## config.mk

```make
export PLATFORM = ihp-sg13g2
export DESIGN_NAME = pipe_ctrl_flat
export DESIGN_NICKNAME = d
export VERILOG_FILES = /design/src/rtl/pipe_ctrl_if.sv /design/src/rtl/pipe_ctrl.sv /design/src/flat_wrapper.sv
export SDC_FILE = /design/constraint.sdc
export NUM_CORES = 1
export LEC_CHECK = 0
export CORE_MARGIN = 22
export CORE_UTILIZATION = 46
export CTS_BUF_LIST = sg13g2_buf_8
export DETAILED_ROUTE_END_ITERATION = 10
export DONT_BUFFER_PORTS = 1
export GPL_TIMING_DRIVEN = 0
export PLACE_DENSITY_LB_ADDON = 0.3
export SETUP_SLACK_MARGIN = 0.1
export SLEW_MARGIN = 25
export SYNTH_ARGS = -nofsm -noshare
export SYNTH_HDL_FRONTEND = slang
export SYNTH_SLANG_ARGS = --single-unit
```

## constraint.sdc

```tcl
create_clock -name clk_i -period 1.3 [get_ports clk_i]
set_input_delay 0 -clock clk_i [delete_from_list [all_inputs] [get_ports clk_i]]
set_output_delay 0 -clock clk_i [all_outputs]
set_load 0.1 [all_outputs]
```

## src/rtl/pipe_ctrl_if.sv

```systemverilog
// Pipeline-control bus: per-stage hazard inputs in, stall/bubble/status/perf outputs back.
// The controller uses the slave modport; whoever drives the hazard inputs uses master.
interface pipe_ctrl_if;
  logic [3:0]  D_icode_i, E_icode_i, E_dstM_i, d_srcA_i, d_srcB_i, M_icode_i;
  logic        e_cnd_i;
  logic [2:0]  m_stat_i, W_stat_i;
  logic        dmem_busy_i;
  logic        F_stall_o, D_stall_o, E_stall_o, M_stall_o, W_stall_o;
  logic        D_bubble_o, E_bubble_o, M_bubble_o, W_bubble_o;
  logic        halted_o;
  logic [2:0]  stat_o;
  logic [31:0] cycle_cnt_o, stall_cnt_o, bubble_cnt_o;

  modport master (
    output D_icode_i, E_icode_i, E_dstM_i, d_srcA_i, d_srcB_i, M_icode_i,
           e_cnd_i, m_stat_i, W_stat_i, dmem_busy_i,
    input  F_stall_o, D_stall_o, E_stall_o, M_stall_o, W_stall_o,
           D_bubble_o, E_bubble_o, M_bubble_o, W_bubble_o,
           halted_o, stat_o, cycle_cnt_o, stall_cnt_o, bubble_cnt_o
  );

  modport slave (
    input  D_icode_i, E_icode_i, E_dstM_i, d_srcA_i, d_srcB_i, M_icode_i,
           e_cnd_i, m_stat_i, W_stat_i, dmem_busy_i,
    output F_stall_o, D_stall_o, E_stall_o, M_stall_o, W_stall_o,
           D_bubble_o, E_bubble_o, M_bubble_o, W_bubble_o,
           halted_o, stat_o, cycle_cnt_o, stall_cnt_o, bubble_cnt_o
  );
endinterface

```

## src/rtl/pipe_ctrl.sv

```systemverilog
// Y86-style pipeline hazard controller: load/use, ret, mispredict, memory wait, halt.
// Define PIPE_CTRL_PERF_CNT_EN to build the cycle/stall/bubble performance counters.
module pipe_ctrl (
  input  logic       clk_i,
  input  logic       rst_n_i,
  pipe_ctrl_if.slave bus
);
  localparam logic [3:0] I_RMMOVQ = 4'h4, I_MRMOVQ = 4'h5, I_JXX  = 4'h7,
                         I_CALL   = 4'h8, I_RET    = 4'h9, I_PUSHQ = 4'hA,
                         I_POPQ   = 4'hB, R_NONE   = 4'hF;
  localparam logic [2:0] S_AOK = 3'd1, S_ADR = 3'd3;
  localparam logic [7:0] TMO_LAST = 8'd254;

  typedef enum logic [1:0] {RUN, MEMWAIT, HALT} state_t;

  typedef struct packed {
    logic f_stall, d_stall, e_stall, m_stall, w_stall;
    logic d_bubble, e_bubble, m_bubble, w_bubble;
  } ctl_t;

  state_t     state, state_nxt;
  logic [7:0] tmo, tmo_nxt;
  logic [2:0] stat_q, stat_nxt;
  ctl_t       ctl, ctl_q;

  logic loaduse, ret, mispredict, w_exc, m_exc, mem_op, busy;

  assign busy       = bus.dmem_busy_i;
  assign loaduse    = (bus.E_icode_i == I_MRMOVQ || bus.E_icode_i == I_POPQ) &&
                      bus.E_dstM_i != R_NONE &&
                      (bus.E_dstM_i == bus.d_srcA_i || bus.E_dstM_i == bus.d_srcB_i);
  assign ret        = bus.D_icode_i == I_RET || bus.E_icode_i == I_RET ||
                      bus.M_icode_i == I_RET;
  assign mispredict = bus.E_icode_i == I_JXX && !bus.e_cnd_i;
  assign w_exc      = bus.W_stat_i != S_AOK;
  assign m_exc      = bus.m_stat_i != S_AOK;
  assign mem_op     = bus.M_icode_i inside {I_RMMOVQ, I_MRMOVQ, I_CALL, I_RET, I_PUSHQ, I_POPQ};

  always_ff @(posedge clk_i or negedge rst_n_i) begin
    if (!rst_n_i) begin
      state  <= RUN;
      tmo    <= '0;
      stat_q <= S_AOK;
    end else begin
      state  <= state_nxt;
      tmo    <= tmo_nxt;
      stat_q <= stat_nxt;
    end
  end

  // MEMWAIT only freezes while the access is still outstanding; once busy drops
  // the pipeline advances that cycle and the controller behaves exactly as in RUN.
  always_comb begin
    state_nxt = state;
    tmo_nxt   = tmo;
    stat_nxt  = stat_q;
    ctl       = '0;
    case (state)
      HALT: begin
        ctl.f_stall = 1'b1; ctl.d_stall = 1'b1; ctl.e_stall = 1'b1;
        ctl.m_stall = 1'b1; ctl.w_stall = 1'b1;
      end
      MEMWAIT: begin
        if (busy) begin
          ctl.f_stall = 1'b1; ctl.d_stall = 1'b1; ctl.e_stall = 1'b1;
          ctl.m_stall = 1'b1; ctl.w_bubble = 1'b1;
          tmo_nxt = 8'(tmo + 8'd1);
          if (tmo == TMO_LAST) begin
            state_nxt = HALT;
            stat_nxt  = S_ADR;
          end
        end else begin
          state_nxt = RUN;
          ctl.f_stall  = loaduse | ret;
          ctl.d_stall  = loaduse;
          ctl.d_bubble = mispredict | (ret & ~loaduse);
          ctl.e_bubble = mispredict | loaduse;
          ctl.m_bubble = m_exc | w_exc;
          ctl.w_stall  = w_exc;
        end
      end
      default: begin
        // A writeback exception wins over a simultaneous memory wait.
        if (w_exc) begin
          state_nxt = HALT;
          stat_nxt  = bus.W_stat_i;
        end else if (busy && mem_op) begin
          state_nxt = MEMWAIT;
          tmo_nxt   = '0;
        end
        if (!w_exc && busy && mem_op) begin
          ctl.f_stall = 1'b1; ctl.d_stall = 1'b1; ctl.e_stall = 1'b1;
          ctl.m_stall = 1'b1; ctl.w_bubble = 1'b1;
        end else begin
          ctl.f_stall  = loaduse | ret;
          ctl.d_stall  = loaduse;
          ctl.d_bubble = mispredict | (ret & ~loaduse);
          ctl.e_bubble = mispredict | loaduse;
          ctl.m_bubble = m_exc | w_exc;
          ctl.w_stall  = w_exc;
        end
      end
    endcase
  end

  // Reset must silence the combinational outputs without waiting for an edge.
  assign ctl_q = rst_n_i ? ctl : '0;

  assign bus.F_stall_o  = ctl_q.f_stall;
  assign bus.D_stall_o  = ctl_q.d_stall;
  assign bus.E_stall_o  = ctl_q.e_stall;
  assign bus.M_stall_o  = ctl_q.m_stall;
  assign bus.W_stall_o  = ctl_q.w_stall;
  assign bus.D_bubble_o = ctl_q.d_bubble;
  assign bus.E_bubble_o = ctl_q.e_bubble;
  assign bus.M_bubble_o = ctl_q.m_bubble;
  assign bus.W_bubble_o = ctl_q.w_bubble;
  assign bus.halted_o   = state == HALT;
  assign bus.stat_o     = (state == HALT) ? stat_q : S_AOK;

`ifdef PIPE_CTRL_PERF_CNT_EN
  logic [31:0] cycle_cnt, stall_cnt, bubble_cnt;
  logic        any_stall, any_bubble;

  assign any_stall  = |{ctl_q.f_stall, ctl_q.d_stall, ctl_q.e_stall, ctl_q.m_stall, ctl_q.w_stall};
  assign any_bubble = |{ctl_q.d_bubble, ctl_q.e_bubble, ctl_q.m_bubble, ctl_q.w_bubble};

  always_ff @(posedge clk_i or negedge rst_n_i) begin
    if (!rst_n_i) begin
      cycle_cnt  <= '0;
      stall_cnt  <= '0;
      bubble_cnt <= '0;
    end else if (state != HALT) begin
      if (cycle_cnt != '1)                 cycle_cnt  <= cycle_cnt + 32'd1;
      if (any_stall  && stall_cnt  != '1) stall_cnt  <= stall_cnt + 32'd1;
      if (any_bubble && bubble_cnt != '1) bubble_cnt <= bubble_cnt + 32'd1;
    end
  end

  assign bus.cycle_cnt_o  = cycle_cnt;
  assign bus.stall_cnt_o  = stall_cnt;
  assign bus.bubble_cnt_o = bubble_cnt;
`else
  assign bus.cycle_cnt_o  = '0;
  assign bus.stall_cnt_o  = '0;
  assign bus.bubble_cnt_o = '0;
`endif
endmodule

```

## src/flat_wrapper.sv

```systemverilog
// flat-port wrapper written by rule: the top's interface ports become plain ports
module pipe_ctrl_flat 
  (clk_i, rst_n_i, bus_D_icode_i, bus_E_icode_i, bus_E_dstM_i, bus_d_srcA_i, bus_d_srcB_i, bus_M_icode_i, bus_e_cnd_i, bus_m_stat_i, bus_W_stat_i, bus_dmem_busy_i, bus_F_stall_o, bus_D_stall_o, bus_E_stall_o, bus_M_stall_o, bus_W_stall_o, bus_D_bubble_o, bus_E_bubble_o, bus_M_bubble_o, bus_W_bubble_o, bus_halted_o, bus_stat_o, bus_cycle_cnt_o, bus_stall_cnt_o, bus_bubble_cnt_o);
  pipe_ctrl_if bus_i ();
  input  logic clk_i;
  input  logic rst_n_i;
  input wire logic [$bits(bus_i.D_icode_i)-1:0] bus_D_icode_i;
  input wire logic [$bits(bus_i.E_icode_i)-1:0] bus_E_icode_i;
  input wire logic [$bits(bus_i.E_dstM_i)-1:0] bus_E_dstM_i;
  input wire logic [$bits(bus_i.d_srcA_i)-1:0] bus_d_srcA_i;
  input wire logic [$bits(bus_i.d_srcB_i)-1:0] bus_d_srcB_i;
  input wire logic [$bits(bus_i.M_icode_i)-1:0] bus_M_icode_i;
  input wire logic [$bits(bus_i.e_cnd_i)-1:0] bus_e_cnd_i;
  input wire logic [$bits(bus_i.m_stat_i)-1:0] bus_m_stat_i;
  input wire logic [$bits(bus_i.W_stat_i)-1:0] bus_W_stat_i;
  input wire logic [$bits(bus_i.dmem_busy_i)-1:0] bus_dmem_busy_i;
  output wire logic [$bits(bus_i.F_stall_o)-1:0] bus_F_stall_o;
  output wire logic [$bits(bus_i.D_stall_o)-1:0] bus_D_stall_o;
  output wire logic [$bits(bus_i.E_stall_o)-1:0] bus_E_stall_o;
  output wire logic [$bits(bus_i.M_stall_o)-1:0] bus_M_stall_o;
  output wire logic [$bits(bus_i.W_stall_o)-1:0] bus_W_stall_o;
  output wire logic [$bits(bus_i.D_bubble_o)-1:0] bus_D_bubble_o;
  output wire logic [$bits(bus_i.E_bubble_o)-1:0] bus_E_bubble_o;
  output wire logic [$bits(bus_i.M_bubble_o)-1:0] bus_M_bubble_o;
  output wire logic [$bits(bus_i.W_bubble_o)-1:0] bus_W_bubble_o;
  output wire logic [$bits(bus_i.halted_o)-1:0] bus_halted_o;
  output wire logic [$bits(bus_i.stat_o)-1:0] bus_stat_o;
  output wire logic [$bits(bus_i.cycle_cnt_o)-1:0] bus_cycle_cnt_o;
  output wire logic [$bits(bus_i.stall_cnt_o)-1:0] bus_stall_cnt_o;
  output wire logic [$bits(bus_i.bubble_cnt_o)-1:0] bus_bubble_cnt_o;
  assign bus_i.D_icode_i = bus_D_icode_i;
  assign bus_i.E_icode_i = bus_E_icode_i;
  assign bus_i.E_dstM_i = bus_E_dstM_i;
  assign bus_i.d_srcA_i = bus_d_srcA_i;
  assign bus_i.d_srcB_i = bus_d_srcB_i;
  assign bus_i.M_icode_i = bus_M_icode_i;
  assign bus_i.e_cnd_i = bus_e_cnd_i;
  assign bus_i.m_stat_i = bus_m_stat_i;
  assign bus_i.W_stat_i = bus_W_stat_i;
  assign bus_i.dmem_busy_i = bus_dmem_busy_i;
  assign bus_F_stall_o = bus_i.F_stall_o;
  assign bus_D_stall_o = bus_i.D_stall_o;
  assign bus_E_stall_o = bus_i.E_stall_o;
  assign bus_M_stall_o = bus_i.M_stall_o;
  assign bus_W_stall_o = bus_i.W_stall_o;
  assign bus_D_bubble_o = bus_i.D_bubble_o;
  assign bus_E_bubble_o = bus_i.E_bubble_o;
  assign bus_M_bubble_o = bus_i.M_bubble_o;
  assign bus_W_bubble_o = bus_i.W_bubble_o;
  assign bus_halted_o = bus_i.halted_o;
  assign bus_stat_o = bus_i.stat_o;
  assign bus_cycle_cnt_o = bus_i.cycle_cnt_o;
  assign bus_stall_cnt_o = bus_i.stall_cnt_o;
  assign bus_bubble_cnt_o = bus_i.bubble_cnt_o;
  pipe_ctrl u_core (.clk_i(clk_i), .rst_n_i(rst_n_i), .bus(bus_i));
endmodule
```

# After elaboration in Yosys (flattened, before gate mapping)

Index checks and enable logic that the tools add are counted.
W data, S select, Z words.

Bits in registers: 13
Input bits: 34

$add $sub $neg: 1
Muxes and demuxes: 25
Bitwise operators: 7
Eq/ne operators: 23
Reduce and logical (&&, ||, !) cells: 19

Operators by type and width:

| operator              | number |
|---|---|
| $eq A4 B4 Y1 const B  | 7 |
| $mux W8               | 3 |
| $eq A4 B3 Y1 const B  | 4 |
| $mux W2               | 8 |
| $pmux W8 S2           | 1 |
| $mux W3               | 4 |
| $pmux W5 S2           | 1 |
| $mux W9               | 1 |
| $add A8 B1 Y8 const B | 1 |
| $eq A4 B4 Y1          | 2 |
| $eq A8 B8 Y1 const B  | 1 |
| $mux W4               | 2 |
| $pmux W4 S2           | 1 |
| $reduce_and A4 Y1     | 2 |
| $logic_and A1 B1 Y1   | 6 |
| $ne A3 B1 Y1 const B  | 2 |
| $pmux W3 S2           | 1 |
| $reduce_bool A6 Y1    | 1 |
| $logic_or A1 B1 Y1    | 4 |
| $ne A2 B2 Y1 const B  | 2 |
| $ne A4 B4 Y1 const B  | 1 |
| $or A1 B1 Y1          | 4 |
| $pmux W2 S2           | 1 |
| $reduce_bool A2 Y1    | 2 |
| other kinds (10)      | 13 |

# Depth between registers and ports, before layout

Gate-level depths: netlist of the first run.

Depth in word-level cells: 10
Gate-level depth with buffers: 8
Gate-level depth less buffers: 7

# Worst setup path after synthesis of the first run

OpenSTA, ideal clock, no wires.

Kind: register to output
Start point: register u_core.state[1]
End point: output bus_M_stall_o
Stages on the path, launching flop included: 6
Data arrival time: 1.689 ns
Path buffers: 1
Required time: 1.300 ns
Path slack: -0.389 ns
Path through: dfrbpq_1 nand2b_1 nor2_1 a221oi_1 nor2_1 buf_1

Cells in the longest elaborated chain, start to end: 3

Ends and longest elaborated chain:

| item                                         | line               | text |
|---|---|---|
| start: declaration                           | pipe_ctrl.sv:21    | `state_t state, state_nxt;` |
| start signal: assignment                     | pipe_ctrl.sv:45    | `state <= state_nxt;` |
| $eq A2 B1 Y1 or $eq A2 B2 Y1 (tied branches) | pipe_ctrl.sv:58    | `case (state)` |
| $pmux W5 S2 (*)                              | pipe_ctrl.sv:58    |  |
| $mux W9 (*)                                  | pipe_ctrl.sv:107   | `assign ctl_q = rst_n_i ? ctl : '0;` |
| end: declaration                             | flat_wrapper.sv:20 | `output wire logic [$bits(bus_i.M_stall_o)-1:0] bus_M_stall_o;` |

Every way passes the cells marked *; elsewhere a longest branch is shown, timed or not.

# Final worst setup path of the first run

Start point: register u_core.state[1]
End point: register u_core.state[0]

Cells in the longest elaborated chain, start to end: 3

Ends and longest elaborated chain:

| item                                                        | line |
|---|---|
| $eq A2 B1 Y1 or $eq A2 B2 Y1 (tied branches)                | pipe_ctrl.sv:58 |
| $ne A3 B2 Y1 (no source line), or another cell as far along | n/a |
| $reduce_and A3 Y1 (no source line)                          | n/a |

Parallel ways exist; a longest one is shown, timed or not.
A chain may end at the register's enable or synchronous reset.

==> results_dict.tcl, run 1 <==
set metrics [dict create \
    status "finished with violations" \
    violations "negative setup slack" \
    wl_per_cell_um 21.7 \
    finalWorstPathRequiredPeriod_ns 1.39 \
    cp_max_fo 3 \
    number_of_synthesis_warnings 1 \
    netlist-cell-type-count 28 \
    maxSlewViolCount 0 \
    tightest_slew_ns 0.576 \
    worst_setup_path_end_kind "register" \
    floorplan.die.width_um 118 \
    max-cap-violations 0 \
    path_class "reg2reg" \
    grt_pass1_vias 1280 \
    synth_most_common_cell "sg13g2_buf_1" \
    detail_route.drc_violations 0 \
    antenna_cells_inserted 0 \
    ff2ff_setup_slack_ns -0.09 \
    global_route.overflow_total 0 \
    highest_clock_rate_mhz 720 \
    final_min_period_over_clock_period_pct 107 \
    std_cell_rows 19 \
    path_delay_family "buffers and inverters" \
    first_pass_grt_wire_length_mm 10.2 \
    port-buffer-count 0 \
    initial_core_utilization_pct 47.4 \
    final-setup-viol-count 5 \
    startpoint_type "register" \
    cpPeakStageDelay_ns 0.19 \
    post-synth-top-area-fraction_pct 28.3 \
    final_antenna_net_count 0 \
    worst_r2r_path_depth 14 \
    finish.net_count 393 \
    synth-seq-area-share_pct 25.6 \
    hold_crit_start "bus_W_stat_i[1]" \
    areaGrowthSynthToFinish_pct 48.2 \
    synth_area_um2 2490 \
    mean_instance_size_in_the_synthesized_netlist_um2 11.0 \
    grt_usage_pct 7.13 \
    cp_data_arrival_time_ns 1.40 \
    drt_wl_total_mm 7.77 \
    place.detailed.hpwl_mm 6.19 \
    number_of_antenna_violations_at_the_first_check_in_global_routing 0 \
    boundaryPins 143 \
    regToRegEndpoint "u_core.state[0]" \
    critical_path.cell_chain "buf_8 -> nand2b_1 -> buf_1 -> buf_1 -> buf_1 -> buf_2 -> buf_8 -> buf_8 -> buf_1 -> buf_1 -> buf_1 -> buf_1 -> o21ai_1 -> a21o_1" \
    buffers_plus_inverters_on_the_worst_setup_path 11 \
    hold_crit_class "in2reg" \
    worst_skew_pair.late_latency_ns 0.13 \
    p_leak_nw 116 \
    synth_top_flop_cell "sg13g2_dfrbpq_1" \
    fp.dieArea_um2 13800 \
    finalClockSkew_ns 0.000480 \
    hold-path-cell-count 2 \
    drt-pass1-iter-count 4 \
    cts_tree "done" \
    synth.top_cells.by_count "sg13g2_buf_1 (97), sg13g2_dfrbpq_1 (13), sg13g2_nand2_1 (12), sg13g2_nor2_1 (12), sg13g2_xnor2_1 (10)" \
    postSynthCellCount 225 \
    clk_transition_reported_paths_ns 0.03 \
    vdd_ir_drop_max_mv 3.16 \
    cts_max_path_buffers 2 \
    crit-reg2reg-launch "u_core.state[1]" \
    post_drt_via_cell_ratio 4.06 \
    cts_inserted_buffers 3 \
    count_of_inserted_tapcells 0 \
    cts_htree_levels 1 \
    timing.hold.worst_endpoint "u_core.stat_q[1]" \
    grt_max_degree 14 \
    fin_util_pct 70.3 \
    grt_setup_unrepaired "yes" \
    slowest_stage "sg13g2_dfrbpq_2" \
    critPathRequiredTime_ns 1.31 \
    route.vias.total 1453 \
    drt-initial-drc-count 66 \
    yosys-top-cells-area "sg13g2_buf_1 (28%), sg13g2_dfrbpq_1 (26%), sg13g2_xnor2_1 (5.8%), sg13g2_nand2_1 (3.5%), sg13g2_nor2_1 (3.5%)" \
    fin_total_pwr_mw 1.51 \
    cts_num_sinks 13 \
    cts_root_buf "sg13g2_buf_8" \
    report.final.hold_viol_count 0 \
    drive_above_1_share_pct 9.78 \
    slew_headroom_pct 77.0 \
    timing.critical_path.mode_cell "sg13g2_buf_1" \
    power_density_nw_per_um2 409 \
    ys_seq_elements 13 \
    finalWorstSetupSlack_ns -0.0898 \
    fp.coreArea_um2 5240 \
    gpl.final_weighted_congestion 0.621 \
    yosys.area.top_type "sg13g2_buf_1" \
    number_of_max_fanout_violations_in_the_final_report 0 \
    floorplan.die.height_um 118 \
]
sequential cells by signal, indices dropped and copies added (netlist names):
register	count
u_core.tmo	8
u_core.state	2
u_core.stat_q	3
power by group:
part	total [mW]	switching, mW	internal [mW]
clock network	0.272	0.0993	0.173
logic	0.699	0.627	0.0725
registers	0.534	0.000841	0.533
cells by family after synthesis:
family | synth area share [%]
buf+inv | 31.0
simple gates | 26.3
compound gates | 8.61
xor+xnor | 8.18
flops | 25.6
other cells | 0.292
cell usage in the layout, fill, tap and decap left out, types with 4 or more instances in the layout:
master,netlist,routed
sg13g2_nand2_1,12,10
sg13g2_xnor2_1,10,10
sg13g2_buf_1,97,122
sg13g2_tielo,1,96
sg13g2_a21oi_2,0,4
sg13g2_and2_1,7,5
sg13g2_nor3_1,4,4
sg13g2_nor2_1,12,7
sg13g2_buf_8,0,9
sg13g2_o21ai_1,9,9
sg13g2_nor2_2,1,6
sg13g2_dfrbpq_1,13,11
sg13g2_inv_1,7,8
sg13g2_xor2_1,4,4
sg13g2_nand2b_1,6,6
sg13g2_nand3_1,4,4
sg13g2_nand4_1,7,7
routing by layer:
metal	GRT usage [%]	routed length, um
Metal5	0	0
Metal4	0.311	256
Metal3	10.0	3040
Metal2	19.5	4480
stage by stage:
step	setup TNS, ns	worst slack [ns]	cell area, um^2	instances	hold slack [ns]
detailed placement	-0.747	-0.264	3200	321	0.106
finish	-0.170	-0.0898	3680	358	0.0130
global placement	-0.514	-0.199	3200	320	0.107
CTS	-0.00583	-0.00583	3480	341	0.00922
floorplan	-0.0386	-0.0193	3200	320	0.0970
global route	-0.572	-0.169	3680	358	0.0283
worst max-delay path by stage:
stage          cells past startpoint  slack, ns             from               to
2_1_floorplan                      5      -0.02  u_core.state[1]   bus_E_bubble_o
3_3_place_gp                       5      -0.20  u_core.state[1]   bus_E_bubble_o
3_5_place_dp                       6      -0.26  u_core.state[1]   bus_E_bubble_o
4_1_cts                            6     -0.006  u_core.state[1]    bus_M_stall_o
5_1_grt                           14      -0.17  u_core.state[1]  u_core.state[0]
6_report                          14      -0.09  u_core.state[1]  u_core.state[0]
final cells by class:
| class | instances | area, um^2 |
|---|---|---|
| fillers | 259 | 1560 |
| plain buffers | 98 | 744 |
| flip-flops and latches | 13 | 640 |
| inverters | 9 | 63.5 |
| multi-input cells | 104 | 1130 |
| tie cells | 96 | 697 |
| clock buffers | 3 | 70.8 |
| clock inverters | 1 | 5.44 |
| repair buffers | 34 | 334 |
timing repair:
action                                  4_1_cts  5_1_grt
endpoints found under the setup margin       13       12
hold buffers                                  2        0
pin swaps                                     4       13
hold endpoints to repair                     14        0
setup buffers                                14       15
gates resized for setup                      13       14
(Power assumes the default switching activity.)
==> run 2: changes to the inputs <==
- CTS_BUF_LIST: sg13g2_buf_8 -> sg13g2_buf_4 sg13g2_buf_8 sg13g2_buf_16
- SKIP_LAST_GASP: not set -> 1
==> results_dict.tcl, run 2 (same netlist as run 1, synthesis figures left out) <==
set metrics [dict create \
    final_cell_count_no_fill 366 \
    fin_setup_tns_ns -0.898 \
    finish.net_count 401 \
    final_antenna_net_count 0 \
    drt-initial-drc-count 67 \
    layout_commonest_cell "sg13g2_buf_1" \
    cts_root_buf "sg13g2_buf_4" \
    floorplan.die.height_um 118 \
    drt-pass1-iter-count 4 \
    grt_pass1_vias 1343 \
    registers_with_the_most_flip_flops "u_core.tmo: 8 flops, u_core.stat_q: 3 flops, u_core.state: 2 flops" \
    final_min_period_over_clock_period_pct 114 \
    highest_clock_rate_mhz 677 \
    hold_slack_ns 0.0396 \
    worst_setup_path_end_kind "register" \
    cp_data_arrival_time_ns 1.54 \
    worst_skew_pair.late_latency_ns 0.18 \
    maxSlewViolCount 0 \
    drt_wl_total_mm 7.96 \
    vdd_ir_drop_max_mv 3.17 \
    number_of_antenna_violations_at_the_first_check_in_global_routing 0 \
    finalWorstSetupSlack_ns -0.178 \
    cts_inserted_buffers 3 \
    route.vias.total 1495 \
    cp_max_fo 4 \
    gpl.final_weighted_congestion 0.621 \
    grt_max_degree 14 \
    post_drt_via_cell_ratio 4.08 \
    areaGrowthSynthToFinish_pct 50.2 \
    detail_route.drc_violations 0 \
    first_pass_grt_wire_length_mm 10.7 \
    antenna_cells_inserted 0 \
    p_leak_nw 112 \
    max-cap-violations 0 \
    flip_flop_count_of_the_largest_register_after_layout 8 \
    registers.top_by_ff_count "u_core.tmo" \
    cts_tree "done" \
    report.final.hold_viol_count 0 \
    tightest_slew_ns 0.474 \
    fin_total_pwr_mw 1.41 \
    floorplan.die.width_um 118 \
    slew_headroom_pct 81.1 \
    startpoint_type "register" \
    final-setup-viol-count 9 \
    global_route.overflow_total 0 \
    finalWorstPathRequiredPeriod_ns 1.48 \
    violations "negative setup slack" \
    cts_htree_levels 1 \
    clk_transition_reported_paths_ns 0.05 \
    port-buffer-count 0 \
    grt_usage_pct 7.46 \
    place.detailed.hpwl_mm 6.19 \
    critPathRequiredTime_ns 1.36 \
    path_class "reg2reg" \
    fp.dieArea_um2 13800 \
    finished_cell_area_um2 3730 \
    status "finished with violations" \
    power_density_nw_per_um2 378 \
    number_of_max_fanout_violations_in_the_final_report 0 \
    std_cell_rows 19 \
    grt_setup_unrepaired "yes" \
    wl_per_cell_um 21.7 \
    boundaryPins 143 \
    initial_core_utilization_pct 47.4 \
    fp.coreArea_um2 5240 \
    cts_max_path_buffers 2 \
    hold_crit_class "in2reg" \
    finalClockSkew_ns 0.00222 \
    drive_above_1_share_pct 10.9 \
    dp_cells 321 \
    count_of_inserted_tapcells 0 \
    most-common-layout-cells "sg13g2_buf_1 (126), sg13g2_tielo (96), sg13g2_dfrbpq_1 (11)" \
    cts_num_sinks 13 \
    detailed_place.area_um2 3200 \
]
[run 2: what timing repair did]
action | 4_1_cts | 5_1_grt
endpoints found under the setup margin | 14 | 15
setup buffers | 26 | 9
hold buffers | 4 | 0
resized for setup | 18 | 15
endpoints found under the hold margin | 16 | 0
pin swaps | 6 | 15
[run 2: layout make-up]
cell class                 count  area, um^2
fill                         261        1510
multi-input combinational    104        1140
buffer                        98         744
tie                           96         697
sequential                    13         640
timing repair buffer          42         399
inverter                       9        63.5
clock buffer                   3        43.5
clock inverter                 1        5.44
[run 2: path summary, 6_finish.rpt]
check	from	slack (ns)	end	cells after the start
worst max-delay path	u_core.state[1]	-0.18	u_core.state[0]	15
worst min-delay path	bus_W_stat_i[1]	0.04	u_core.state[0]	3
worst max register to register	u_core.state[1]	-0.18	u_core.state[0]	15
worst min register to register	u_core.stat_q[2]	0.31	u_core.stat_q[2]	1
max in group asynchronous	rst_n_i	0.52	u_core.tmo[3]	3
min in group asynchronous	rst_n_i	0.48	u_core.state[0]	2
[run 2: routing by layer]
layer / up-vias / GRT usage (%) / wire length (um)
Metal5: - / 0 / 0
Metal4: 0 / 0.623 / 257
Metal3: 48 / 10.3 / 3090
Metal2: 618 / 20.3 / 4610
Metal1: 829 / - / -
[run 2: report_power, final]
part | switching (mW) | internal [mW]
Sequential | 0.00109 | 0.531
Combinational | 0.627 | 0.0759
Clock | 0.0900 | 0.0876
[run 2: critical path, cell delays in order (launching register included)]
cell and delay [ns]:
sg13g2_dfrbpq_2 0.20, sg13g2_buf_8 0.08, sg13g2_nand2b_2 0.11, sg13g2_buf_1 0.07
sg13g2_buf_1 0.07, sg13g2_buf_1 0.07, sg13g2_buf_1 0.07, sg13g2_buf_1 0.07
sg13g2_buf_1 0.07, sg13g2_buf_2 0.07, sg13g2_buf_1 0.06, sg13g2_buf_1 0.07
sg13g2_buf_2 0.08, sg13g2_buf_2 0.07, sg13g2_o21ai_1 0.09, sg13g2_a21o_1 0.12
[run 2: per-stage QoR]
| step | worst slack [ns] | util, % |
|---|---|---|
| global placement | -0.199 | 61.0 |
| detailed placement | -0.264 | 61.1 |
| finish | -0.178 | 71.3 |
| CTS | -0.0589 | 68.6 |
| floorplan | -0.0193 | - |
| global route | -0.254 | 71.3 |
==> run 3: changes to the inputs <==
- CORE_UTILIZATION: 46 -> 61
==> results_dict.tcl, run 3 (same netlist as run 1, synthesis figures left out) <==
set metrics [dict create \
    status "finished with violations" \
    violations "negative setup slack" \
    registers.top_by_ff_count "u_core.tmo" \
    highest_clock_rate_mhz 695 \
    layout_commonest_cell "sg13g2_buf_1" \
    number_of_antenna_violations_at_the_first_check_in_global_routing 0 \
    timing.critical_path.mode_cell "sg13g2_buf_8" \
    drt-initial-drc-count 198 \
    cts_num_sinks 13 \
    drt-pass1-iter-count 4 \
    maxSlewViolCount 0 \
    final_antenna_net_count 0 \
    grt_usage_pct 10.1 \
    report.final.hold_viol_count 0 \
    critPathRequiredTime_ns 1.30 \
    detailed_place.area_um2 3200 \
    count_of_inserted_tapcells 0 \
    flip_flop_count_of_the_largest_register_after_layout 8 \
    ff2ff_setup_slack_ns 0.01 \
    cpPeakStageDelay_ns 0.26 \
    number_of_max_fanout_violations_in_the_final_report 0 \
    grt_max_degree 14 \
    finalWorstSetupSlack_ns -0.138 \
    port-buffer-count 0 \
    clk_transition_reported_paths_ns 0.05 \
    routed-wl-metal4_mm 1.17 \
    fp.coreArea_um2 3830 \
    floorplan.die.width_um 108 \
    cts_root_buf "sg13g2_buf_4" \
    timing.hold.worst_endpoint "u_core.state[0]" \
    cts_htree_levels 1 \
    gpl.final_weighted_congestion 0.632 \
    final_min_period_over_clock_period_pct 111 \
    most-common-layout-cells "sg13g2_buf_1 (114), sg13g2_tielo (96), sg13g2_xnor2_1 (10), sg13g2_nand2_1 (10), sg13g2_dfrbpq_1 (10)" \
    finish.net_count 384 \
    areaGrowthSynthToFinish_pct 43.6 \
    floorplan.die.height_um 108 \
    cts_inserted_buffers 3 \
    detail_route.drc_violations 0 \
    finalClockSkew_ns 0.00131 \
    grt_setup_unrepaired "yes" \
    max-cap-violations 0 \
    initial_core_utilization_pct 64.9 \
    worst_skew_pair.late_latency_ns 0.17 \
    power_density_nw_per_um2 399 \
    registers_with_the_most_flip_flops "u_core.tmo: 8 flops, u_core.stat_q: 3 flops, u_core.state: 2 flops" \
    finished_cell_area_um2 3570 \
    buffers_plus_inverters_on_the_worst_setup_path 4 \
    drt_wl_total_mm 9.78 \
    first_pass_grt_wire_length_mm 11.8 \
    post_drt_via_cell_ratio 4.90 \
    final-setup-viol-count 7 \
    path_delay_family "simple AND/OR/NAND/NOR gates" \
    path_class "reg2out" \
    hold-path-cell-count 3 \
    fin_total_pwr_mw 1.42 \
    vdd_ir_drop_max_mv 4.03 \
    hold_crit_start "bus_W_stat_i[1]" \
    critical_path.cell_chain "buf_8 -> buf_2 -> nand2_2 -> inv_8 -> nor2_2 -> and3_2 -> buf_8 -> or2_1 -> and2_2" \
    metal3WireLength_mm 3.70 \
    worst_setup_path_end_kind "output pin" \
    cp_max_fo 7 \
    route.vias.total 1710 \
    metal2Wirelength_mm 4.88 \
    std_cell_rows 16 \
    cp_data_arrival_time_ns 1.44 \
    pre_cts_ws_ns -0.246 \
    cts_tree "done" \
    p_leak_nw 45.5 \
    global_route.overflow_total 0 \
    slew_headroom_pct 81.0 \
    startpoint_type "register" \
    hold_crit_class "in2reg" \
    top_layer_used "Metal5" \
    finalWorstPathRequiredPeriod_ns 1.44 \
    hold_slack_ns 0.0504 \
    boundaryPins 143 \
    worst_r2r_path_depth 10 \
    crit-reg2reg-launch "u_core.state[1]" \
    drive_above_1_share_pct 9.74 \
    fp.dieArea_um2 11600 \
    place.detailed.hpwl_mm 6.79 \
    antenna_cells_inserted 0 \
    grt_pass1_vias 1496 \
    slowest_stage "sg13g2_and2_2" \
    regToRegEndpoint "u_core.tmo[0]" \
    tightest_slew_ns 0.477 \
    wl_per_cell_um 28.0 \
    cts_max_path_buffers 2 \
]
run 3: changes by cell type in the layout (fill, tap and decap cells not counted), sizes merged:
cell  change
buf      -17
run 3: layout make-up:
| class | count | area [um^2] |
|---|---|---|
| Clock inverter | 1 | 5.44 |
| Sequential cell | 13 | 642 |
| Tie cell | 96 | 697 |
| Fill cell | 102 | 263 |
| Timing Repair Buffer | 25 | 243 |
| Multi-Input combinational cell | 104 | 1130 |
| Buffer | 98 | 744 |
| Inverter | 9 | 63.5 |
| Clock buffer | 3 | 43.5 |
run 3: worst max-delay path by stage:
| stage | startpoint | endpoint | slack (ns) | cells after the start |
|---|---|---|---|---|
| global placement | u_core.state[1] | bus_E_bubble_o | -0.16 | 5 |
| floorplan | u_core.state[1] | bus_E_bubble_o | -0.02 | 5 |
| finish | u_core.state[1] | bus_W_bubble_o | -0.14 | 9 |
| CTS | u_core.state[1] | bus_M_stall_o | -0.06 | 6 |
| detailed placement | u_core.state[1] | bus_E_bubble_o | -0.25 | 6 |
| global route | u_core.state[1] | bus_E_bubble_o | -0.20 | 6 |
run 3: per-stage QoR:
stage	setup TNS [ns]	utilization (%)	instances
2_1_floorplan	-0.0386	-	320
3_3_place_gp	-0.394	83.4	320
3_5_place_dp	-0.663	83.6	321
4_1_cts	-0.221	90.9	339
6_report	-0.678	93.1	349
5_1_grt	-1.25	93.1	349
run 3: tightest hold or removal path: cells and delay by family:
kind               cells  cell delay [ns]
AOI/OAI and AO/OA      1             0.08
and+or+nand+nor        2             0.11
run 3: timing repair:
action                     in CTS  in global routing
hold endpoints to repair       16                  0
setup buffers                  10                  8
gates resized for setup        20                  5
setup endpoints to repair      14                 20
cloned                          0                  0
pin swaps                       8                 10
hold buffers                    4                  0
run 3: per-layer routing:
layer   up-vias  GRT usage (%)
Metal3      156           13.7
Metal1      798              -
Metal4        6           1.17
Metal5        -              0
Metal2      750           27.6
run 3: power by group:
part	switching [mW]	internal [mW]
Clock	0.0888	0.0876
Sequential	0.00119	0.531
Combinational	0.640	0.0757
